**src/rtl/uart_tx_stage.sv**
```systemverilog
// 8N1 UART transmitter, LSB first, fed over a valid/ready handshake.
// A one-entry holding register lets the next byte load at the end of the stop bit.
//
// state | meaning
// ------+--------------------------------------------------------------
// IDLE  | line high, waiting for an enabled cycle with the holding reg full
// START | start bit (tx low) for CLKS_PER_BIT enabled cycles
// DATA  | eight data bits, LSB first, CLKS_PER_BIT enabled cycles each
// STOP  | stop bit (tx high); reloads straight into START if a byte waits
module uart_tx_stage #(
   parameter int CLKS_PER_BIT = 16
) (
   input  logic       clk,
   input  logic       rst,
   input  logic       ena,
   input  logic [7:0] in_data,
   input  logic       in_valid,
   output logic       in_ready,
   output logic       tx,
   output logic       busy
);

   localparam int BAUD_W = (CLKS_PER_BIT > 1) ? $clog2(CLKS_PER_BIT) : 1;
   localparam logic [BAUD_W-1:0] BAUD_LAST = BAUD_W'(CLKS_PER_BIT - 1);

   typedef enum logic [1:0] {
      S_IDLE  = 2'd0,
      S_START = 2'd1,
      S_DATA  = 2'd2,
      S_STOP  = 2'd3
   } state_t;

   state_t            state;
   state_t            state_nxt;
   logic [BAUD_W-1:0] baud;
   logic [2:0]        bit_cnt;
   logic [7:0]        shift;
   logic [7:0]        hold;
   logic              hold_full;

   logic              bit_end;
   logic              last_bit;
   logic              load;
   logic              accept;

   logic              tx_nxt;
   logic              shift_adv;
   logic              bit_clr;
   logic              bit_inc;

   assign bit_end  = ena && (state != S_IDLE) && (baud == BAUD_LAST);
   assign last_bit = (bit_cnt == 3'd7);
   // Loading empties the holding register, so in_ready is still low on that edge
   assign load     = ena && hold_full &&
                     ((state == S_IDLE) || ((state == S_STOP) && bit_end));
   assign accept   = in_valid && !hold_full;

   assign in_ready = !hold_full;
   assign busy     = (state != S_IDLE) || hold_full;

   always_ff @(posedge clk or posedge rst) begin
      if (rst) begin
         state <= S_IDLE;
      end else begin
         state <= state_nxt;
      end
   end

   always_comb begin
      state_nxt = state;
      case (state)
         S_IDLE: begin
            if (load) begin
               state_nxt = S_START;
            end
         end
         S_START: begin
            if (bit_end) begin
               state_nxt = S_DATA;
            end
         end
         S_DATA: begin
            if (bit_end && last_bit) begin
               state_nxt = S_STOP;
            end
         end
         S_STOP: begin
            if (load) begin
               state_nxt = S_START;
            end else if (bit_end) begin
               state_nxt = S_IDLE;
            end
         end
         default: state_nxt = S_IDLE;
      endcase
   end

   always_comb begin
      tx_nxt    = tx;
      shift_adv = 1'b0;
      bit_clr   = 1'b0;
      bit_inc   = 1'b0;
      case (state)
         S_IDLE: begin
            tx_nxt = load ? 1'b0 : 1'b1;
         end
         S_START: begin
            if (bit_end) begin
               tx_nxt  = shift[0];
               bit_clr = 1'b1;
            end
         end
         S_DATA: begin
            if (bit_end) begin
               if (last_bit) begin
                  tx_nxt = 1'b1;
               end else begin
                  tx_nxt    = shift[1];
                  shift_adv = 1'b1;
                  bit_inc   = 1'b1;
               end
            end
         end
         S_STOP: begin
            if (bit_end) begin
               tx_nxt = load ? 1'b0 : 1'b1;
            end
         end
         default: tx_nxt = 1'b1;
      endcase
   end

   always_ff @(posedge clk or posedge rst) begin
      if (rst) begin
         tx <= 1'b1;
      end else begin
         tx <= tx_nxt;
      end
   end

   always_ff @(posedge clk or posedge rst) begin
      if (rst) begin
         baud <= '0;
      end else if (load) begin
         baud <= '0;
      end else if (ena && (state != S_IDLE)) begin
         baud <= bit_end ? '0 : baud + BAUD_W'(1);
      end
   end

   always_ff @(posedge clk or posedge rst) begin
      if (rst) begin
         bit_cnt <= 3'd0;
      end else if (bit_clr) begin
         bit_cnt <= 3'd0;
      end else if (bit_inc) begin
         bit_cnt <= bit_cnt + 3'd1;
      end
   end

   always_ff @(posedge clk or posedge rst) begin
      if (rst) begin
         shift <= 8'h00;
      end else if (load) begin
         shift <= hold;
      end else if (shift_adv) begin
         shift <= {1'b0, shift[7:1]};
      end
   end

   // Acceptance ignores ena; load and accept never coincide since one needs
   // hold_full set and the other clear.
   always_ff @(posedge clk or posedge rst) begin
      if (rst) begin
         hold      <= 8'h00;
         hold_full <= 1'b0;
      end else if (accept) begin
         hold      <= in_data;
         hold_full <= 1'b1;
      end else if (load) begin
         hold_full <= 1'b0;
      end
   end

endmodule

```
**config.mk**
```make
export PLATFORM = asap7
export DESIGN_NAME = uart_tx_stage
export DESIGN_NICKNAME = d
export VERILOG_FILES = /design/src/rtl/uart_tx_stage.sv
export SDC_FILE = /design/constraint.sdc
export NUM_CORES = 1
export LEC_CHECK = 0
export ABC_AREA = 1
export BUFFER_PORTS_ARGS = -buffer_cell BUFx4_ASAP7_75t_R
export CAP_MARGIN = 15
export CORE_AREA = 1 1 10.6 10.8
export CORNER = TC
export CTS_CLUSTER_DIAMETER = 50
export DETAILED_ROUTE_END_ITERATION = 8
export DIE_AREA = 0 0 11.6 11.8
export PLACE_DENSITY = 0.48
export SYNTH_ARGS = -nofsm -noshare
export SYNTH_HDL_FRONTEND = slang
export SYNTH_SLANG_ARGS = --single-unit
```
**constraint.sdc**
```tcl
# times in ps, capacitances in fF
create_clock -name clk -period 345 [get_ports clk]
set_clock_uncertainty 5 [all_clocks]
set_input_delay 69 -clock clk [delete_from_list [all_inputs] [get_ports clk]]
set_output_delay 69 -clock clk [all_outputs]
set_load 10 [all_outputs]
```
==> results of run 1 <==
## metal layers
metal	GRT usage [%]	part of all wire, %
M7	0	0
M6	0	0
M5	1.65	4.5
M4	0.582	2.6
M3	6.61	48
M2	7.83	45
## flip-flops by register name, summed over array words and instances, names as in the netlist
name,flops
state,2
hold,8
tx,1
shift,8
bit_cnt,3
baud,4
hold_full,1
## worst max path at each step
stage / from / endpoint / slack [ps] / cells after the start
floorplan: hold_full / shift[2] / 51 / 8
global placement: state[1] / shift[2] / 51 / 8
detailed placement: state[1] / shift[2] / 43 / 8
CTS: state[1] / shift[2] / 35 / 8
global route: state[1] / shift[2] / 22 / 8
finish: state[1] / shift[2] / 36 / 8
## layout make-up
cell class	instances	share of cell area, %
clock buffer	4	1.55
tap	72	7.68
tie	27	4.32
inverter	18	3.04
sequential	27	37.5
multi-input combinational	109	39.0
timing repair buffer	18	6.94
## power by group through the flow
stage                     combinational (mW)  clock (mW)  sequential [mW]
after CTS                              0.212      0.0509            0.193
after global routing                   0.222      0.0535            0.196
final                                  0.210      0.0498            0.192
after floorplan                        0.180           0            0.197
after detailed placement               0.211           0            0.196
after global placement                 0.210           0            0.197
## cells in the mapped netlist (all sizes together)
cell type / number
TIEHI: 1
AO21: 12
DFFASRHQN: 27
BUF: 5
OR2: 1
AND3: 4
NOR2: 39
NAND2: 20
OAI22: 1
NAND3: 7
OR4: 1
OA21: 4
OR3: 2
OAI21: 6
XNOR2: 1
INV: 18
AND2: 7
AOI21: 4
## through the flow
step,power [mW],utilization (%),setup WS (ps),instance area (µm²),hold slack (ps)
3_3_place_gp,0.407,29.0,50.7,26.9,54.2
3_5_place_dp,0.407,29.0,43.0,26.9,54.2
4_1_cts,0.455,29.4,35.3,27.3,20.4
2_1_floorplan,0.377,-,51.3,23.4,51.6
5_1_grt,0.471,29.4,22.0,27.3,19.4
6_report,0.452,29.4,35.6,27.3,20.7
## critical path: cells and delay by family, from the launching register on
family / cells / cell delay, ps
flops: 1 / 87
compound gates: 2 / 57
simple gates: 4 / 73
buf+inv: 2 / 67
## cells by family after synthesis
kind of cell | Yosys count | synth area share [%]
compound gates | 27 | 12.4
xor+xnor | 1 | 0.720
buf+inv | 23 | 6.02
flops | 27 | 45.9
other cells | 1 | 0.196
simple gates | 81 | 34.7
==> results.tsv, run 1 <==
stage	metric	value	unit
worst_setup_path	cp-start-kind	flip-flop	
sta	finalCritPeriodShare	89.7	%
finish	area_growth	22.6	%
sta	tightestPinTransition	80.7	ps
sta	fmax	3.23	GHz
pwr	clock_power_share	11.0	%
finish	final-instance-count-excl-fill	275	
routing	drc_errors	0	
routing	route.m4.wl	9	µm
finish	num_antenna_cells	0	
worst_setup_path	cpMaxStageDelayCell	DFFASRHQNx1	
finish	register_area	10.2	µm²
die	fp.dieW	11.6	µm
routing	wl_m3	168	µm
clock_tree	postCtsSetupBuffers	0	
pwr	switchingPower	0.188	mW
logic_synthesis	yosys_warnings	1	
routing	drt-total-wl	352	µm
finish	layout-drive-gt1-share	19.7	%
worst_setup_path	cp.required	375	ps
finish	fin_nets	216	
routing	avgRoutedWirePerCell	1.28	µm
clock_tree	ctsResizeCount	0	
worst_setup_path	crit_arrival	340	ps
finish	final_cell_mix	NOR2x1, DFFASRHQNx1, TIEHIx1, NAND2x1, INVx1	
logic_synthesis	synth.avg_cell_area	0.139	µm²
worst_setup_path	r2r-end	shift[2]	
finish	fill_cells	454	
worst_setup_path	regToRegSetupSlack	36	ps
sta	setup_tns	0	ps
logic_synthesis	synthCells	160	
pwr	power_leakage	17.3	nW
logic_synthesis	ys_ff_latch	27	
placement	dp.cells	271	
worst_setup_path	crit_path_max_incr_delay	87	ps
clock_tree	cts.sinks	27	
clock_tree	htreeDepth	1	
worst_setup_path	endpoint_kind	flip-flop	
global_routing	grt_pass1_wl	591	µm
pwr	combPwrFrac	46.5	%
pwr	vdd_drop_max	3260	µV
pwr	seqPwrFrac	42.5	%
clock_tree	clockBufferDepth	2	
pwr	switching_share	41.5	%
logic_synthesis	netlist-cell-type-count	24	
min_path	hold_class	input port to async pin	
global_routing	first_global_vias	1285	
clock_tree	postCtsHoldBufs	0	
worst_setup_path	critPathMaxFanout	8	
finish	final_common_cell	NOR2x1	
finish	multiInputGateArea	10.7	µm²
global_routing	grt_max_degree	22	
clock_tree	clk_latency	53	ps
sta	relSlewSlack	74.8	%
pwr	pwr_density_cell	16500	nW/µm²
routing	first_pass_iters	3	
die	io_pins	15	
pwr	p_int	0.264	mW
worst_setup_path	crit_chain	INVx2 > OAI21x1 > OAI21x1 > NAND2x1 > BUFx3 > NOR2x1 > NOR2x1 > NAND2x1	
placement	port_buffers	14	
die	die_height	11.8	µm
sta	period_minus_slack	309	ps
flow_run	max-cap-violations	0	
routing	viasPerCell	4.84	
logic_synthesis	synth_area_leaders	DFFASRHQNx1, NOR2x1, NAND2x1	
sta	finalMaxSlewViolations	0	
routing	drtAntennaViolNets	0	
logic_synthesis	synth.top_cell.area_share	45.9	%
sta	hold_viol	0	
global_routing	grt.total_usage	3.40	%
routing	via_count	1331	
die	rows	36	
sta	setup_viol	0	
sta	rsz0062_at_grt	no	
logic_synthesis	synth_area	22.3	µm²
worst_setup_path	r2r.worst_path.cells	8	
logic_synthesis	synth.largest_area_cell	DFFASRHQNx1	
clock_tree	cts.reportedPaths.clkPinSlew	49	ps
placement	gp_congestion	0.524	
global_routing	grt_overflow	0	
placement	hpwl	266	µm
routing	drt-initial-drc-count	23	
clock_tree	cts_buffers	3	
worst_setup_path	r2r_start	state[1]	
die	die-area	137	µm²
logic_synthesis	ys_seq_area_share	45.9	%
die	start_util	24.0	%
worst_setup_path	worstSetupPathType	flip-flop to flip-flop	
die	core_area	92.9	µm²
clock_tree	cts_root_buf	BUFx2	
routing	wl_m2	158	µm
clock_tree	cts_tree	done	
status	status	completed	
(Power assumes the default switching activity.)
==> run 2: changes to the inputs <==
Settings changed: CORE_AREA 1 1 10.6 10.8 to 1.2 1.2 10.8 11, DIE_AREA 0 0 11.6 11.8 to 0 0 12 12.2.
==> run 2 against run 1 <==
Final cell count decreased by 0.73%. Highest routed layer unchanged. First-iteration DRC count shrank 4.3%. Sequential cell count unchanged. Clock-buffer cell count did not move. Via count up 1.7%. Critical path depth is 1 lower. Largest cell class unchanged. Register-to-register slack improved by 7 ps. Global-route usage is 0.28 points lower.
==> results.tsv, run 2 (synthesis results as in run 1) <==
stage	metric	value	unit	change
status	status	completed		
finish	layout-drive-gt1-share	19.7	%	unchanged
sta	setup_viol	0		unchanged
placement	dp.cells	269		-0.74%
pwr	clock_power_share	9.1	%	-1.9 points
pwr	seqPwrFrac	43.8	%	+1.3 points
finish	final-instance-count-excl-fill	273		-0.73%
global_routing	grt_pass1_wl	606	µm	+2.5%
global_routing	first_global_vias	1287		+0.16%
routing	routed.top_layer	M5		
sta	hold_viol	0		unchanged
finish	num_antenna_cells	0		unchanged
sta	finalMaxSlewViolations	0		unchanged
clock_tree	ctsResizeCount	0		unchanged
routing	drtAntennaViolNets	0		unchanged
routing	via_count	1353		+1.7%
die	core_area	90.3	µm²	-2.8%
routing	route.m4.wl	14	µm	+56%
routing	wl_m3	154	µm	-8.3%
sta	setup_tns	0	ps	unchanged
routing	drt-total-wl	346	µm	-1.7%
clock_tree	cts.sinks	27		unchanged
clock_tree	clockBufferDepth	2		unchanged
pwr	power_leakage	16.9	nW	-2.4%
worst_setup_path	r2r-end	shift[0]		
worst_setup_path	critPathMaxFanout	15		+7
pwr	combPwrFrac	47.1	%	+0.6 points
clock_tree	htreeDepth	1		unchanged
sta	fmax	3.31	GHz	+2.4%
global_routing	grt_max_degree	19		-14%
finish	largestRegisters	hold x8, shift x8, baud x4		
pwr	p_int	0.254	mW	-4.0%
worst_setup_path	r2r.worst_path.cells	7		-1
die	rows	35		-2.8%
sta	period_minus_slack	302	ps	-7.17 ps
sta	finalCritPeriodShare	87.6	%	-2.1 points
worst_setup_path	cpMaxStageDelayCell	DFFASRHQNx1		
routing	drc_errors	0		unchanged
die	io_pins	15		unchanged
pwr	switchingPower	0.187	mW	-0.58%
flow_run	max-cap-violations	0		unchanged
worst_setup_path	worstSetupPathType	flip-flop to flip-flop		
pwr	switching_share	42.4	%	+0.86 points
worst_setup_path	endpoint_kind	flip-flop		
die	start_util	24.7	%	+0.69 points
global_routing	grt_overflow	0		unchanged
clock_tree	clk_latency	51	ps	about the same
worst_setup_path	crit_chain	INVx2 > OAI21x1 > NOR2x2 > NAND2x2 > BUFx6f > NAND3x1 > NAND2x1		
die	die_height	12.2	µm	+3.4%
clock_tree	cts_tree	done		
routing	wl_m2	164	µm	+3.8%
worst_setup_path	crit_arrival	332	ps	-8 ps
sta	tightestPinTransition	90.6	ps	+9.94 ps
sta	rsz0062_at_grt	no		
finish	final_cell_mix	NOR2x1, DFFASRHQNx1, TIEHIx1, NAND2x1, INVx1		
routing	first_pass_iters	2		-1
finish	fill_cells	444		-2.2%
routing	drt-initial-drc-count	22		-4.3%
worst_setup_path	r2r_start	state[0]		
clock_tree	cts.reportedPaths.clkPinSlew	46	ps	-3 ps
clock_tree	postCtsHoldBufs	0		unchanged
clock_tree	cts_buffers	3		unchanged
sta	relSlewSlack	71.7	%	-3.1 points
global_routing	grt.total_usage	3.11	%	-0.28 points
die	die-area	146	µm²	+7.0%
clock_tree	postCtsSetupBuffers	0		unchanged
die	fp.dieW	12	µm	+3.4%
pwr	pwr_density_cell	16300	nW/µm²	-1.7%
finish	final_common_cell	NOR2x1		
worst_setup_path	regToRegSetupSlack	43	ps	+7 ps
routing	viasPerCell	4.96		+2.4%
placement	hpwl	270	µm	+1.4%
worst_setup_path	crit_path_max_incr_delay	85	ps	-2 ps
clock_tree	cts_root_buf	BUFx2		
routing	avgRoutedWirePerCell	1.27	µm	-0.98%
pwr	vdd_drop_max	2730	µV	-16%
worst_setup_path	cp-start-kind	flip-flop		
min_path	hold_class	input port to async pin		
placement	port_buffers	14		unchanged
finish	area_growth	21.5	%	
worst_setup_path	cp.required	375	ps	about the same
placement	gp_congestion	0.515		-1.7%
finish	fin_nets	216		unchanged
==> run 2: cell types whose count changed in the layout (fill, tap and decap cells not counted) <==
cell / previous run / this run
BUFx10: 1 / 0
BUFx2: 3 / 4
BUFx6f: 2 / 1
BUFx3: 2 / 3
==> run 2: area by class of cell <==
cell class	instances	area (µm²)	share of cell area [%]
Sequential cell	27	10.2	37.8
Tie cell	27	1.18	4.36
Inverter	18	0.831	3.07
Timing Repair Buffer	18	1.84	6.79
Clock buffer	4	0.292	1.08
Multi-Input combinational cell	109	10.7	39.4
Tap cell	70	2.04	7.54
==> run 2: critical path, delay by kind of cell (launching register included) <==
family | cells | cell delay, ps
flip-flops | 1 | 85
buffers and inverters | 2 | 57
AND/OR/NAND/NOR | 4 | 93
AO/OA/AOI/OAI | 1 | 40
==> run 2: how the worst max path moves through the flow <==
stage | start | end | slack [ps] | cells past startpoint
4_1_cts | state[0] | busy | 41 | 3
5_1_grt | state[0] | shift[0] | 27 | 7
6_report | state[0] | shift[0] | 43 | 7
3_3_place_gp | state[0] | shift[7] | 52 | 7
2_1_floorplan | hold_full | shift[2] | 51 | 8
3_5_place_dp | state[0] | shift[7] | 48 | 7
==> run 2: through the flow <==
stage / power, mW / util (%) / worst slack [ps] / hold slack (ps) / cell area, µm²
finish: 0.440 / 30.0 / 42.8 / 29.5 / 27.1
global route: 0.460 / 30.0 / 26.7 / 26.6 / 27.1
CTS: 0.445 / 30.0 / 41.1 / 28.9 / 27.1
detailed placement: 0.406 / 29.7 / 47.9 / 53.5 / 26.8
global placement: 0.406 / 29.7 / 52.2 / 54.3 / 26.8
floorplan: 0.377 / - / 51.3 / 51.6 / 23.4
==> run 2: power by group through the flow <==
stage	Combinational (mW)	Sequential (mW)	Clock, mW
after floorplan	0.180	0.197	0
after detailed placement	0.209	0.197	0
after CTS	0.210	0.194	0.0415
final	0.208	0.193	0.0399
after global routing	0.220	0.197	0.0437
after global placement	0.209	0.198	0
==> run 2: routing by layer <==
layer / GRT usage [%] / up-vias
M1: - / 557
M2: 7.63 / 759
M3: 5.55 / 29
M4: 0.825 / 8
M5: 1.28 / 0
M6: 0 / 0
M7: 0 / -
==> run 3: changes to the inputs <==
Settings changed: GPL_TIMING_DRIVEN set to 0, SLEW_MARGIN set to 20.
==> run 3 against run 2 <==
Largest cell class unchanged. Sequential share of layout area is 0.54 points lower. Worst setup slack better by 1.3 ps. Clock power hardly changed. Core utilization is 0.44 points higher. Register-to-register slack better by 9 ps. Critical path depth is 4 lower. Non-clock buffer count is 3 higher. Global-route usage hardly changed. Total power is 0.47% higher. Via count is 0.89% higher. Sequential cell count stayed put. Worst hold slack better by 0.66 ps.
==> results.tsv, run 3 (synthesis results as in run 1) <==
stage	metric	value	unit	change
routing	avgRoutedWirePerCell	1.29	µm	+1.5%
min_path	holdPathStages	2		
worst_setup_path	regToRegSetupSlack	52	ps	+9 ps
sta	rsz0062_at_grt	no		
finish	fin_nets	219		+1.4%
finish	final-instance-count-excl-fill	276		+1.1%
worst_setup_path	cp-start-kind	flip-flop		
finish	fin_area	27.5	µm²	+1.5%
sta	fin_ws	44.1	ps	+1.33 ps
sta	setup_tns	0	ps	unchanged
routing	drtAntennaViolNets	0		unchanged
worst_setup_path	r2r_start	state[1]		
placement	place_ws	56.8	ps	+8.92 ps
finish	area_growth	23.3	%	
global_routing	grt_overflow	0		unchanged
die	fp.dieW	12	µm	unchanged
clock_tree	htreeDepth	1		unchanged
routing	drt-initial-drc-count	18		-18%
sta	finalCritPeriodShare	87.2	%	-0.39 points
sta	period_minus_slack	301	ps	-1.33 ps
pwr	power_leakage	17.5	nW	+4.0%
clock_tree	clk_latency	51	ps	about the same
sta	relSlewSlack	70.6	%	-1.1 points
worst_setup_path	worstSetupPathType	flip-flop to output port		
min_path	hp-start	in_data[2]		
global_routing	grt_max_degree	28		+9
global_routing	first_global_vias	1325		+3.0%
routing	wl_m3	165	µm	+7.1%
finish	final_common_cell	NOR2x1		
sta	hold_viol	0		unchanged
pwr	total_power	0.442	mW	+0.47%
worst_setup_path	r2r.worst_path.cells	8		+1
sta	finalMaxSlewViolations	0		unchanged
placement	hpwl	266	µm	-1.3%
finish	final_cell_mix	NOR2x1, DFFASRHQNx1, TIEHIx1, NAND2x1, INVx1		
clock_tree	clockBufferDepth	2		unchanged
die	rows	35		unchanged
routing	drt-total-wl	355	µm	+2.6%
clock_tree	ctsResizeCount	0		unchanged
die	core_area	90.3	µm²	unchanged
clock_tree	postCtsHoldBufs	0		unchanged
worst_setup_path	crit_start	state[0]		
global_routing	grt_pass1_wl	599	µm	-1.2%
worst_setup_path	crit_family	flip-flops		
sta	fmax	3.32	GHz	+0.44%
clock_tree	cts_buffers	3		unchanged
sta	setup_viol	0		unchanged
placement	post_dp_cell_area	26.9	µm²	+0.38%
clock_tree	postCtsSetupBuffers	0		unchanged
finish	num_antenna_cells	0		unchanged
routing	wl_m2	162	µm	-1.2%
worst_setup_path	cp_num_buf_inv	1		-1
pwr	pwr_density_cell	16100	nW/µm²	-0.97%
worst_setup_path	crit_chain	AND2x2 > NAND2x1 > BUFx4		
die	io_pins	15		unchanged
routing	route.m4.wl	15	µm	+7.1%
global_routing	grt.total_usage	3.12	%	+0.0047 points
finish	largestRegisters	hold x8, shift x8, baud x4		
pwr	vdd_drop_max	2780	µV	+1.8%
status	status	completed		
routing	drc_errors	0		unchanged
die	die-area	146	µm²	unchanged
worst_setup_path	crit_path_max_incr_delay	86	ps	+2 ps
placement	gp_congestion	0.542		+5.2%
routing	viasPerCell	4.95		-0.21%
clock_tree	cts_root_buf	BUFx2		
flow_run	max-cap-violations	0		unchanged
worst_setup_path	cpMaxStageDelayCell	DFFASRHQNx1		
clock_tree	cts.reportedPaths.clkPinSlew	46	ps	about the same
worst_setup_path	critPathMaxFanout	5		-10
placement	dp.cells	270		+0.37%
finish	layout-drive-gt1-share	20.9	%	+1.2 points
routing	first_pass_iters	2		unchanged
clock_tree	cts.sinks	27		unchanged
die	start_util	24.7	%	unchanged
sta	tightestPinTransition	94.0	ps	+3.36 ps
min_path	hold_class	input port to flip-flop		
die	die_height	12.2	µm	unchanged
worst_setup_path	cp.required	271	ps	-104 ps
worst_setup_path	crit_arrival	227	ps	-105 ps
clock_tree	cts_tree	done		
routing	via_count	1365		+0.89%
worst_setup_path	r2r-end	shift[1]		
min_path	holdPathEnd	hold[2]		
placement	port_buffers	14		unchanged
worst_setup_path	endpoint_kind	output port		
[run 3: changes by cell type in the layout (fill, tap and decap cells not counted), sizes merged]
| cell | change |
|---|---|
| BUF | +3 |
[run 3: worst register-to-register path, stage delays in order (launching register included)]
cell and delay (ps):
DFFASRHQNx1 86, INVx2 28, OAI21x1 31, OAI21x1 27, NAND2x1 20, BUFx3 36, NOR2x1 21, NOR2x1 13
NAND2x1 11
[run 3: final cells by class]
class                      instances  area (µm²)
fill                             467        62.9
multi-input combinational        109        10.7
sequential                        27        10.2
tap                               70        2.04
timing repair buffer              16        1.72
tie                               27        1.18
inverter                          18       0.831
buffer                             5       0.510
clock buffer                       4       0.292
[run 3: routing by layer]
metal,track usage (%),vias up,part of all wire (%)
M7,0,-,0
M6,0,0,0
M5,1.31,0,3.1
M4,0.852,9,4.2
M3,5.86,30,46
M2,7.24,763,46
M1,-,563,-
[run 3: stage by stage]
stage / util, % / hold slack (ps)
2_1_floorplan: - / 51.6
3_3_place_gp: 29.8 / 53.7
3_5_place_dp: 29.8 / 53.6
4_1_cts: 30.1 / 28.5
5_1_grt: 30.4 / 25.0
6_report: 30.4 / 30.1
[run 3: worst max-delay path by stage]
stage,endpoint,slack [ps],cells past startpoint
after floorplan,shift[2],51,8
after global placement,shift[2],54,8
after detailed placement,shift[1],57,8
after CTS,busy,41,3
after global routing,busy,34,3
final,busy,44,3
[run 3: power breakdown]
part           internal (mW)  total (mW)  leakage (nW)  switching [mW]
Combinational         0.0918       0.210          12.5           0.118
Sequential             0.151       0.192          4.72          0.0412
Clock                 0.0119      0.0399         0.273          0.0280
Total                  0.255       0.442          17.5           0.187
